--- src/rtl/cmerge3_sync_nodata.sv ---
// Purpose : 3-to-1 round-robin merge of drive/free pulse handshakes onto one downstream channel.
// Latency : drive -> pending +1 cycle -> o_driveNext/o_select +2; i_freeNext -> o_freeK +1.
// Backpr. : one request in flight at a time; other sources wait in pend until the served one is freed.
//
// Ports:
//   clk, rstn                 clock, asynchronous active-low reset
//   i_drive0..2 / o_free0..2  per-source request pulse in, completion pulse out
//   o_driveNext / i_freeNext  downstream request pulse out, completion pulse in
//   o_select                  one-hot id of the source being served (0 when idle)
//   o_pending                 registered per-source pending flags
//   o_err                     sticky protocol-violation flag
module cmerge3_sync_nodata #(
   parameter int NUM_PORTS = 3   // port list is fixed; only 3 is meaningful
) (
   input  logic                 clk,
   input  logic                 rstn,
   input  logic                 i_drive0,
   input  logic                 i_drive1,
   input  logic                 i_drive2,
   output logic                 o_free0,
   output logic                 o_free1,
   output logic                 o_free2,
   output logic                 o_driveNext,
   input  logic                 i_freeNext,
   output logic [NUM_PORTS-1:0] o_select,
   output logic [NUM_PORTS-1:0] o_pending,
   output logic                 o_err
);

   localparam logic [0:0] ST_IDLE = 1'b0;
   localparam logic [0:0] ST_BUSY = 1'b1;

   logic [0:0]           state_q, state_d;
   logic [NUM_PORTS-1:0] pend_q, pend_d;
   logic [NUM_PORTS-1:0] sel_q, sel_d;
   logic [NUM_PORTS-1:0] free_q, free_d;
   logic [1:0]           last_q, last_d;
   logic [1:0]           serv_q, serv_d;
   logic                 drive_next_q, drive_next_d;
   logic                 err_q, err_d;

   logic [NUM_PORTS-1:0] req;
   logic [1:0]           cand0, cand1, cand2;
   logic [1:0]           win_idx;
   logic                 win_vld;
   logic [NUM_PORTS-1:0] win_oh;

   assign req = {i_drive2, i_drive1, i_drive0};

   // Round-robin pick: scan order starts one past the last served port.
   always_comb begin : rr_pick
      cand0 = 2'd0;
      cand1 = 2'd1;
      cand2 = 2'd2;
      case (last_q)
         2'd0: begin
            cand0 = 2'd1;
            cand1 = 2'd2;
            cand2 = 2'd0;
         end
         2'd1: begin
            cand0 = 2'd2;
            cand1 = 2'd0;
            cand2 = 2'd1;
         end
         default: ;
      endcase

      win_vld = |pend_q;
      if (pend_q[cand0]) begin
         win_idx = cand0;
      end else if (pend_q[cand1]) begin
         win_idx = cand1;
      end else begin
         win_idx = cand2;
      end

      case (win_idx)
         2'd0:    win_oh = 3'b001;
         2'd1:    win_oh = 3'b010;
         default: win_oh = 3'b100;
      endcase
   end

   always_comb begin : next_state
      state_d      = state_q;
      pend_d       = pend_q;
      sel_d        = sel_q;
      free_d       = '0;
      drive_next_d = 1'b0;
      last_d       = last_q;
      serv_d       = serv_q;
      err_d        = err_q;

      // A drive on an already-pending (or in-service) port, or a completion
      // with nothing outstanding, is a protocol violation.
      if ((|(req & pend_q)) || (i_freeNext && (state_q == ST_IDLE))) begin
         err_d = 1'b1;
      end

      case (state_q)
         ST_IDLE: begin
            if (win_vld) begin
               state_d      = ST_BUSY;
               sel_d        = win_oh;
               serv_d       = win_idx;
               drive_next_d = 1'b1;
            end
         end
         default: begin
            if (i_freeNext) begin
               state_d = ST_IDLE;
               free_d  = sel_q;
               pend_d  = pend_q & ~sel_q;
               last_d  = serv_q;
               sel_d   = '0;
            end
         end
      endcase

      // Only drives on ports that were clear this cycle are recorded; a drive
      // landing on a port whose completion happens now is still a duplicate.
      pend_d = pend_d | (req & ~pend_q);
   end

   always_ff @(posedge clk or negedge rstn) begin
      if (!rstn) begin
         state_q      <= ST_IDLE;
         pend_q       <= '0;
         sel_q        <= '0;
         free_q       <= '0;
         last_q       <= 2'd2;   // port 0 gets first priority out of reset
         serv_q       <= 2'd0;
         drive_next_q <= 1'b0;
         err_q        <= 1'b0;
      end else begin
         state_q      <= state_d;
         pend_q       <= pend_d;
         sel_q        <= sel_d;
         free_q       <= free_d;
         last_q       <= last_d;
         serv_q       <= serv_d;
         drive_next_q <= drive_next_d;
         err_q        <= err_d;
      end
   end

   assign o_free0     = free_q[0];
   assign o_free1     = free_q[1];
   assign o_free2     = free_q[2];
   assign o_driveNext = drive_next_q;
   assign o_select    = sel_q;
   assign o_pending   = pend_q;
   assign o_err       = err_q;

endmodule

--- config.mk ---
export PLATFORM = asap7
export DESIGN_NAME = cmerge3_sync_nodata
export DESIGN_NICKNAME = d
export VERILOG_FILES = /design/src/rtl/cmerge3_sync_nodata.sv
export SDC_FILE = /design/constraint.sdc
export NUM_CORES = 1
export LEC_CHECK = 0
export BUFFER_PORTS_ARGS = -buffer_cell BUFx2_ASAP7_75t_R
export CAP_MARGIN = 5
export CORE_MARGIN = 3
export CORE_UTILIZATION = 57
export CORNER = BC
export DETAILED_ROUTE_END_ITERATION = 6
export PLACE_DENSITY_LB_ADDON = 0.05
export SLEW_MARGIN = 20
export SYNTH_ARGS = -nofsm -noshare
export SYNTH_HDL_FRONTEND = slang
export SYNTH_SLANG_ARGS = --single-unit
--- constraint.sdc ---
# times in ps, capacitances in fF
create_clock -name clk -period 250 [get_ports clk]
set_input_delay 0 -clock clk [delete_from_list [all_inputs] [get_ports clk]]
set_output_delay 0 -clock clk [all_outputs]
set_load 5 [all_outputs]
# --- After elaboration in Yosys (flattened, before gate mapping) ---
# Cells that the tools add are included.
word_totals:
  reg_bits: 16
  input_bits: 6
  output_inout_bits: 11
  elab_cells: 51
op_classes:
  order_cmp: 2
  eq_ne: 3
  n_mux: 21
  bitwise: 7
  reduce_logical: 10
op_table:
  columns: ["cell", "n"]
  rows:
  - ["3-bit 2-to-1 mux", 7]
  - ["2-bit case mux with 2 select lines", 3]
  - ["3-bit AND", 3]
  - ["2-bit by 3-bit less-than comparator with 1-bit output, second input constant", 2]
  - ["1-bit 2-to-1 mux", 6]
  - ["3-bit inverter", 2]
  - ["3-bit case mux with 2 select lines", 1]
  - ["2-bit AND reduction", 3]
  - ["3-bit OR reduction", 2]
  - ["1-bit binary-select mux with 2-bit select", 2]
  - ["2-bit by 1-bit == test with 1-bit output, second input constant", 2]
  - ["2-bit logical NOT", 2]
  - ["2-bit 2-to-1 mux", 2]
  - ["3-bit OR", 1]
  - ["2-bit inequality test, second input constant", 1]
  - ["2-bit nonzero test", 1]
  - ["1-bit logical AND", 1]
  - ["1-bit logical OR", 1]
  - ["1-bit inverter", 1]

# --- Longest topological paths before layout ---
# Gate-level depths: netlist (run 1).
logic_depth:
  word_depth: 10
  mapped_depth: 6
  mapped_depth_nobuf: 5

# --- Worst setup path before layout (run 1) ---
# Ideal clock, no wire load.
synth_timing:
  path_type: "register to register"
  start: "register state_q"
  end: "register sel_q[0] (netlist: o_select[0])"
  setup_time_ps: 15.3
  t_arrival_ps: 129.8
  required_time_ps: 234.7
  setup_slack_ps: 104.9
  stages_incl_launch_ff: 6
  path_buffers: 1
  period_less_slack_ps: 145.1
  cell_sequence: "DFFASRHQNx1 > INVx3 > OR2x2 > BUFx6f > OR3x1 > OAI22x1"
synth_between:
  elab_chain_len: 2
  word_cells_on_any_way: 4
  classes_between: "eq/ne (1); mux (1); reduce/logical (2)"
synth_rtl:
  columns: ["element", "line", "source"]
  rows:
  - ["from (decl)", "33", "logic [0:0] state_q, state_d;"]
  - ["from (signal assigned)", "137", "state_q <= state_d;"]
  - ["2-bit inequality test (no line) / 2-bit nonzero test (equally long branches)", null, null]
  - ["2-bit AND reduction (no line)", null, null]
  - ["to (signal assigned)", "139", "sel_q <= sel_d;"]
  - ["to (decl)", "35", "logic [NUM_PORTS-1:0] sel_q, sel_d;"]
# Parallel ways exist; a longest one is shown, timed or not.
# A chain may end at the register's enable or synchronous reset.

# --- Final worst setup path (run 1) ---
# Ends and elaborated chain as after synthesis.

==> flow_metrics.env, run 1 <==
export IMPL_placed_cells=130
export IMPL_slew_violations=0
export IMPL_m4_usage=0.0222
export IMPL_cp_data_required_time_ps=269
export IMPL_core_area_um2=17.3
export IMPL_internal_power_uw=278
export IMPL_area_delta_synth_final_pct=35.3
export IMPL_ys_ff_latch=16
export IMPL_cts_tree="done"
export IMPL_insertion_delay_ps=32
export IMPL_ir_worst_vdd_uv=10700
export IMPL_setup_viol=0
export IMPL_critPathLaunchType="flop"
export IMPL_period_share=0.602
export IMPL_maxCapViolations=0
export IMPL_hp_class="in2reg"
export IMPL_route_m3_wl_um=94
export IMPL_cts_max_path_buffers=2
export IMPL_use_m2=0.0497
export IMPL_syn_area_um2=10.6
export IMPL_wire_per_inst_um=1.51
export IMPL_fin_worst_skew_ps=2.11
export IMPL_final_core_util=0.830
export IMPL_postRouteWirelength_um=221
export IMPL_start_util=0.614
export IMPL_wl_m2_um=74
export IMPL_fin_cells=146
export IMPL_port_buffers=16
export IMPL_critPathKind="reg2reg"
export IMPL_num_rows=15
export IMPL_first_pass_iters=4
export IMPL_hpwl_um=174
export IMPL_min_from="i_drive1"
export IMPL_route_detailed_drc=0
export IMPL_grt_total_usage=0.0263
export IMPL_synth_cells=71
export IMPL_drt_initial_drc_count=41
export IMPL_powerDensity_nw_per_um2=32600
export IMPL_grt_max_degree=17
export IMPL_final_nets=123
export IMPL_diodes=0
export IMPL_final_common_cell="BUFx2"
export IMPL_outcome="complete, no violations"
export IMPL_power_frac_comb=0.489
export IMPL_grt_pass1_wl_um=351
export IMPL_cp_end_kind="flop"
export IMPL_startpoint="state_q$_DFF_PN0_"
export IMPL_syn_avg_cell_area_um2=0.149
export IMPL_slew_headroom=0.842
export IMPL_h_tree_depth=1
export IMPL_worst_pin_slew_ps=50.4
export IMPL_ios=17
export IMPL_period_needed_ps=150
export IMPL_ys_seq_area_frac=0.572
export IMPL_max_freq_ghz=6.65
export IMPL_viasPerCell=5.37
export IMPL_synth_distinct_cells=19
export IMPL_yosysWarnings=1
export IMPL_drive_above_1_share=0.414
export IMPL_busiest_layer="M2"
export IMPL_setup_tns_final_ps=0
export IMPL_drtAntennaViolNets=0
export IMPL_dieHeight_um=10.3
export IMPL_switching_share=0.404
export IMPL_dieWidth_um=10.3
export IMPL_worstPathArrival_ps=170
export IMPL_critPathMaxFanout=8
export IMPL_die_area_um2=106
export IMPL_power_static_leakage_uw=0.00660
export IMPL_total_power_uw=467
export IMPL_numCtsBuffers=3
export IMPL_grt_pass1_vias=710
export IMPL_final_cell_mix="BUFx2, DFFASRHQNx1, TIEHIx1, INVx1, AND3x1"
export IMPL_clock_sinks=16
export IMPL_gp_congestion=0.496
export IMPL_use_m3=0.0442
export IMPL_vias=784
export IMPL_dr_wl_m4_um=37
export IMPL_hold_violations=0
export IMPL_pwr_share_seq=0.373
export IMPL_clkTransAtPathRegs_ps=20
export IMPL_post_cts_setup_buffer_count=0
export IMPL_rsz0062_at_grt="no"
export IMPL_worstReg2RegStart="state_q$_DFF_PN0_"
export IMPL_switching_power_uw=189
export IMPL_clkPwrFrac=0.138
export IMPL_cts_root_buffer="BUFx2"
export IMPL_overflow=0
-- worst max-delay path, cell delays in order, from the launching register on --
cell and delay, ps:
DFFASRHQNx1 54, INVx3 14, OR2x2 27, OR3x1 29, OAI22x1 12
-- cell usage after synthesis (all sizes together) --
master,instances,area share
AOI21,1,0.011
NAND2,5,0.041
OR3,1,0.0083
OAI22,1,0.014
AO222,1,0.017
OA21,7,0.067
AND2,1,0.0083
OR2,2,0.017
BUF,2,0.021
AO21,7,0.058
INV,16,0.074
AND3,8,0.066
OA211,1,0.011
TIEHI,1,0.0041
DFFASRHQN,16,0.57
OAI21,1,0.011
-- flip-flops by register name, summed over array words and instances, names as in the netlist --
signal       count
free_q           3
o_pending        3
o_select         3
last_q           2
serv_q           2
o_driveNext      1
o_err            1
state_q          1
-- worst paths after layout --
check | depth (start not counted) | slack (ps) | to
max | 4 | 100 | o_select[0]$_DFFE_PN0P_
max reg2reg | 4 | 100 | o_select[0]$_DFFE_PN0P_
min | 4 | 5 | o_pending[1]$_DFF_PN0_
max in group asynchronous | 4 | 215 | last_q[1]$_DFFE_PN1P_
min reg2reg | 1 | 43 | last_q[0]$_DFFE_PN0P_
min in group asynchronous | 4 | 6 | o_select[0]$_DFFE_PN0P_
-- repair_timing --
| action | CTS | global route |
|---|---|---|
| setup endpoints to repair | 0 | 0 |
| hold buffers | 12 | 0 |
| gates resized for setup | 0 | 0 |
| hold endpoints to repair | 26 | 0 |
-- power by group through the flow --
stage          clock [uW]  combinational, uW  sequential [uW]
6_report             64.3                229              174
3_3_place_gp            0                225              177
4_1_cts              64.9                231              174
2_1_floorplan           0                191              174
5_1_grt              68.3                240              177
3_5_place_dp            0                226              178
-- per-layer routing --
| metal | share of wire | vias to the layer above |
|---|---|---|
| M4 | 0.17 | 12 |
| M7 | 0 | - |
| M1 | - | 300 |
| M3 | 0.43 | 57 |
| M6 | 0 | 0 |
| M5 | 0.063 | 0 |
| M2 | 0.33 | 415 |
-- logic make-up (layout without fill, tap and decap cells) --
group	count (synthesis)	count (layout)	share of synthesized area
other	1	16	0.00413
AOI/OAI and AO/OA	19	19	0.188
DFF	16	16	0.572
buffers and inverters	18	48	0.0949
and+or+nand+nor	17	17	0.140
-- final cells by class --
class,count,area (um2)
fill,83,2.93
tap,30,0.875
tie,16,0.700
sequential,16,6.07
inverter,16,0.787
timing repair buffer,28,2.04
clock buffer,4,0.394
multi-input combinational,36,3.48
-- through the flow --
step                      hold WS [ps]  instance area, um2  setup slack [ps]
final                             4.83                14.3              99.5
after global routing              3.53                14.3              93.3
after CTS                         4.01                14.3              99.6
after detailed placement          6.29                13.1               103
after global placement            5.87                13.1               106
after floorplan                  -25.8                11.3               105
No activity file was read; power rests on OpenSTA's default activity.
==> inputs of run 2 (changes only) <==
- CORE_UTILIZATION: 57 -> 53
- clock period: 250 -> 140 ps (I/O delays scaled with it)
==> run 2 against run 1 <==
Effect of this change: non-clock buffer count up 9; highest routed layer unchanged; count of clock-buffer cells in the layout did not move; critical endpoint unchanged; core utilization rose by 1.6 points; the flow now finishes with violations (negative setup slack).
==> flow_metrics.env, run 2 (synthesized netlist as in run 1, its figures left out) <==
export IMPL_cts_tree="done"
export IMPL_dieHeight_um=10.5
export IMPL_grt_pass1_wl_um=375
export IMPL_period_share=1.02
export IMPL_final_nets=132
export IMPL_power_static_leakage_uw=0.00744
export IMPL_ios=17
export IMPL_critPathKind="reg2reg"
export IMPL_critPathLaunchType="flop"
export IMPL_clkTransAtPathRegs_ps=20
export IMPL_cp_data_required_time_ps=161
export IMPL_route_detailed_drc=0
export IMPL_final_cell_mix="BUFx2, DFFASRHQNx1, TIEHIx1, INVx1, BUFx3"
export IMPL_cts_max_path_buffers=2
export IMPL_period_needed_ps=142
export IMPL_cts_root_buffer="BUFx2"
export IMPL_diodes=0
export IMPL_hpwl_um=188
export IMPL_gp_congestion=0.492
export IMPL_fin_worst_skew_ps=2.19
export IMPL_fin_ws_ps=-2.15
export IMPL_dieWidth_um=10.5
export IMPL_insertion_delay_ps=32
export IMPL_dr_wl_m4_um=33
export IMPL_pre_cts_ws_ps=-0.0870
export IMPL_slew_violations=0
export IMPL_grt_pass1_vias=811
export IMPL_failed_checks="negative setup slack"
export IMPL_cp_end_kind="flop"
export IMPL_vias=786
export IMPL_hp_class="in2reg"
export IMPL_overflow=0
export IMPL_wire_per_inst_um=1.53
export IMPL_powerDensity_nw_per_um2=59700
export IMPL_final_cell_area_um2=15.2
export IMPL_total_power_uw=906
export IMPL_hold_violations=0
export IMPL_numCtsBuffers=3
export IMPL_maxCapViolations=0
export IMPL_drtAntennaViolNets=0
export IMPL_worstPathCellList="AND3x1 > OR2x2 > OR3x1 > OAI22x1"
export IMPL_h_tree_depth=1
export IMPL_rsz0062_at_grt="yes"
export IMPL_postRouteWirelength_um=237
export IMPL_slowest_delay_ps=51
export IMPL_final_common_cell="BUFx2"
export IMPL_worstPathArrival_ps=163
export IMPL_worst_pin_slew_ps=51.0
export IMPL_dr_max_layer_used="M5"
export IMPL_port_buffers=16
export IMPL_grt_total_usage=0.0275
export IMPL_area_delta_synth_final_pct=43.2
export IMPL_num_rows=15
export IMPL_setup_viol=2
export IMPL_grt_max_degree=17
export IMPL_viasPerCell=5.07
export IMPL_critPathMaxFanout=5
export IMPL_wl_m2_um=76
export IMPL_max_freq_ghz=7.03
export IMPL_first_pass_iters=4
export IMPL_drive_above_1_share=0.456
export IMPL_placed_area_um2=13.7
export IMPL_worst_hold_slack_ps=4.38
export IMPL_slew_headroom=0.841
export IMPL_outcome="complete, but fails checks"
export IMPL_die_area_um2=110
export IMPL_start_util=0.591
export IMPL_drt_initial_drc_count=19
export IMPL_route_m3_wl_um=114
export IMPL_ir_worst_vdd_uv=18100
export IMPL_critPathSlowestCell="DFFASRHQNx1"
export IMPL_clock_sinks=16
export IMPL_core_area_um2=17.9
run 2: cell types whose count changed in the layout (fill, tap and decap cells not counted):
cell,before,now
INVx4,0,1
INVx2,2,1
BUFx2,31,30
BUFx3,0,10
run 2: layout make-up:
type	count	area, um2
Multi-Input combinational cell	36	3.48
Tie cell	16	0.700
Clock buffer	4	0.394
Tap cell	30	0.875
Sequential cell	16	6.07
Inverter	16	0.816
Fill cell	86	2.76
Timing Repair Buffer	37	2.84
run 2: worst max-delay path, delay by kind of cell, from the launching register on:
kind             cells  cell delay [ps]
AND/OR/NAND/NOR      3               67
AO/OA/AOI/OAI        1               12
flip-flops           1               51
run 2: stage by stage:
step,std cells,TNS (ps),util
after CTS,153,-2.72,0.834
after detailed placement,137,-0.0870,0.763
after global placement,137,0,0.763
after global routing,155,-9.05,0.846
final,155,-3.58,0.846
after floorplan,86,-9.84,-
run 2: path summary, 6_finish.rpt:
| kind | cells past startpoint | endpoint | slack, ps | startpoint |
|---|---|---|---|---|
| worst max-delay path | 4 | o_select[0]$_DFFE_PN0P_ | -2 | o_pending[2]$_DFF_PN0_ |
| worst min-delay path | 4 | o_pending[2]$_DFF_PN0_ | 4 | i_drive2 |
| worst max register to register | 4 | o_select[0]$_DFFE_PN0P_ | -2 | o_pending[2]$_DFF_PN0_ |
| worst min register to register | 2 | serv_q[0]$_DFFE_PN0P_ | 49 | serv_q[0]$_DFFE_PN0P_ |
| max in group asynchronous | 4 | last_q[1]$_DFFE_PN1P_ | 105 | rstn |
| min in group asynchronous | 4 | free_q[0]$_DFF_PN0_ | 6 | rstn |
run 2: report_power, final:
group	internal (uW)	total (uW)	switching, uW	leakage (uW)
clock	61.0	115	53.7	0.000283
combinational	227	490	262	0.00527
sequential	263	302	39.1	0.00188
run 2: metal layers:
layer	vias to the layer above	GRT usage
M7	-	0
M6	0	0
M5	0	0.0139
M4	9	0.0214
M3	39	0.0538
M2	420	0.0463
M1	318	-
run 2: what timing repair did:
item | in CTS | in global routing
setup buffers | 0 | 2
gates cloned | 0 | 0
gates resized for setup | 0 | 3
endpoints found under the hold margin | 26 | 0
endpoints found under the setup margin | 2 | 6
hold buffers | 12 | 0
==> inputs of run 3 (changes only) <==
- GPL_TIMING_DRIVEN: unset -> 0
==> run 3 against run 2 <==
Effect of this change: the flow now finishes without violations; worst hold slack got worse by 1.2 ps; largest cell class unchanged; die area unchanged; combinational power decreased by 3%; clock power about the same; core utilization decreased by 1.3 points; critical path depth unchanged; count of clock-buffer cells in the layout unchanged; non-clock buffer count decreased by 4; first-iteration DRC count decreased by 26%; wire length decreased by 4.2%.
==> flow_metrics.env, run 3 (synthesized netlist as in run 1, its figures left out) <==
export IMPL_slew_violations=0
export IMPL_slowest_delay_ps=51
export IMPL_viasPerCell=5.11
export IMPL_num_rows=15
export IMPL_power_static_leakage_uw=0.00728
export IMPL_h_tree_depth=1
export IMPL_final_nets=128
export IMPL_placed_area_um2=13.2
export IMPL_grt_pass1_vias=758
export IMPL_r2r_end="o_select[0]$_DFFE_PN0P_"
export IMPL_drive_above_1_share=0.446
export IMPL_numCtsBuffers=3
export IMPL_hp_class="in2reg"
export IMPL_clkTransAtPathRegs_ps=20
export IMPL_drt_initial_drc_count=14
export IMPL_insertion_delay_ps=32
export IMPL_critPathKind="reg2reg"
export IMPL_grt_total_usage=0.0259
export IMPL_cp_data_required_time_ps=159
export IMPL_slew_headroom=0.839
export IMPL_critPathMaxFanout=5
export IMPL_ir_worst_vdd_uv=18500
export IMPL_start_util=0.591
export IMPL_cts_max_path_buffers=2
export IMPL_final_cell_area_um2=14.9
export IMPL_dr_wl_m4_um=30
export IMPL_dieWidth_um=10.5
export IMPL_gp_congestion=0.478
export IMPL_setup_viol=0
export IMPL_dieHeight_um=10.5
export IMPL_route_m3_wl_um=104
export IMPL_cp_end_kind="flop"
export IMPL_period_needed_ps=139
export IMPL_maxCapViolations=0
export IMPL_wire_per_inst_um=1.50
export IMPL_area_delta_synth_final_pct=41.0
export IMPL_worstPathCellList="AND3x1 > OR2x6 > OR3x1 > OAI22x1"
export IMPL_critPathLaunchType="flop"
export IMPL_overflow=0
export IMPL_hold_path_end="free_q[0]$_DFF_PN0_"
export IMPL_grt_pass1_wl_um=350
export IMPL_min_from="i_freeNext"
export IMPL_first_pass_iters=2
export IMPL_max_freq_ghz=7.19
export IMPL_worstRegToRegCells=4
export IMPL_route_detailed_drc=0
export IMPL_grt_max_degree=17
export IMPL_worst_path_buf_inv=0
export IMPL_worstPathArrival_ps=158
export IMPL_cts_tree="done"
export IMPL_total_power_uw=892
export IMPL_worst_hold_slack_ps=3.17
export IMPL_powerDensity_nw_per_um2=59700
export IMPL_vias=771
export IMPL_worstReg2RegStart="o_pending[2]$_DFF_PN0_"
export IMPL_outcome="complete, no violations"
export IMPL_drtAntennaViolNets=0
export IMPL_diodes=0
export IMPL_hold_depth=3
export IMPL_fin_ws_ps=0.950
export IMPL_fin_worst_skew_ps=2.40
export IMPL_rsz0062_at_grt="yes"
export IMPL_r2r_slack_ps=0.9
export IMPL_critPathSlowestCell="DFFASRHQNx1"
export IMPL_port_buffers=15
export IMPL_core_area_um2=17.9
export IMPL_clock_sinks=16
export IMPL_worst_pin_slew_ps=51.6
export IMPL_final_cell_mix="BUFx2, DFFASRHQNx1, TIEHIx1, INVx1, AND3x1"
export IMPL_die_area_um2=110
export IMPL_pre_cts_ws_ps=-12.3
export IMPL_cts_root_buffer="BUFx2"
export IMPL_postRouteWirelength_um=227
export IMPL_cp_depth=4
export IMPL_hold_violations=0
export IMPL_period_share=0.993
export IMPL_final_common_cell="BUFx2"
export IMPL_cpLargestDelayFamily="simple AND/OR/NAND/NOR gates"
export IMPL_hpwl_um=172
export IMPL_ios=17
export IMPL_dr_max_layer_used="M5"
export IMPL_wl_m2_um=81
## run 3: cell types whose count changed in the layout (fill, tap and decap cells not counted)
cell	before	now
INVx4	1	0
OR2x2	2	1
OR2x6	0	1
BUFx3	10	6
NAND2x2	0	1
NAND2x1	5	4
INVx2	1	2
## run 3: worst register-to-register path, stage by stage (launching register included)
cell and delay [ps]:
DFFASRHQNx1 51, AND3x1 17, OR2x6 21, OR3x1 26, OAI22x1 12
## run 3: per-layer routing
metal / track usage / up-vias
M3: 0.0483 / 43
M1: - / 310
M7: 0 / -
M2: 0.0479 / 410
M4: 0.0181 / 8
M5: 0.0135 / 0
M6: 0 / 0
## run 3: what timing repair did
action / in CTS / in global routing
endpoints found under the setup margin: 5 / 5
resized for setup: 2 / 0
pin swaps: 3 / 2
hold buffers: 11 / 0
setup buffers: 4 / 2
hold endpoints to repair: 27 / 0
## run 3: area by class of cell
type,count,area [um2]
clock buffers,4,0.394
plain buffers,1,0.0729
repair buffers,32,2.42
tie cells,16,0.700
inverters,16,0.787
fillers,88,2.99
flip-flops and latches,16,6.07
well taps,30,0.875
multi-input cells,36,3.63
## run 3: worst max path at each step
stage	from	slack, ps	endpoint
floorplan	state_q$_DFF_PN0_	-5	o_select[0]$_DFFE_PN0P_
global placement	state_q$_DFF_PN0_	-11	o_select[0]$_DFFE_PN0P_
detailed placement	state_q$_DFF_PN0_	-12	o_select[0]$_DFFE_PN0P_
CTS	o_pending[2]$_DFF_PN0_	-2	o_select[0]$_DFFE_PN0P_
global route	o_pending[2]$_DFF_PN0_	-1	o_select[0]$_DFFE_PN0P_
finish	o_pending[2]$_DFF_PN0_	0.9	o_select[0]$_DFFE_PN0P_
## run 3: through the flow
stage | util | setup TNS (ps) | cells
after floorplan | - | -9.84 | 86
after global placement | 0.737 | -31.7 | 131
after detailed placement | 0.737 | -35.6 | 131
after CTS | 0.824 | -2.34 | 149
after global routing | 0.833 | -1.49 | 151
final | 0.833 | 0 | 151
## run 3: power by group
group          switching (uW)  internal (uW)  leakage [uW]
logic                     255            218       0.00512
registers                43.1            263       0.00188
clock network            52.8           61.0      0.000283
total                     351            542       0.00728
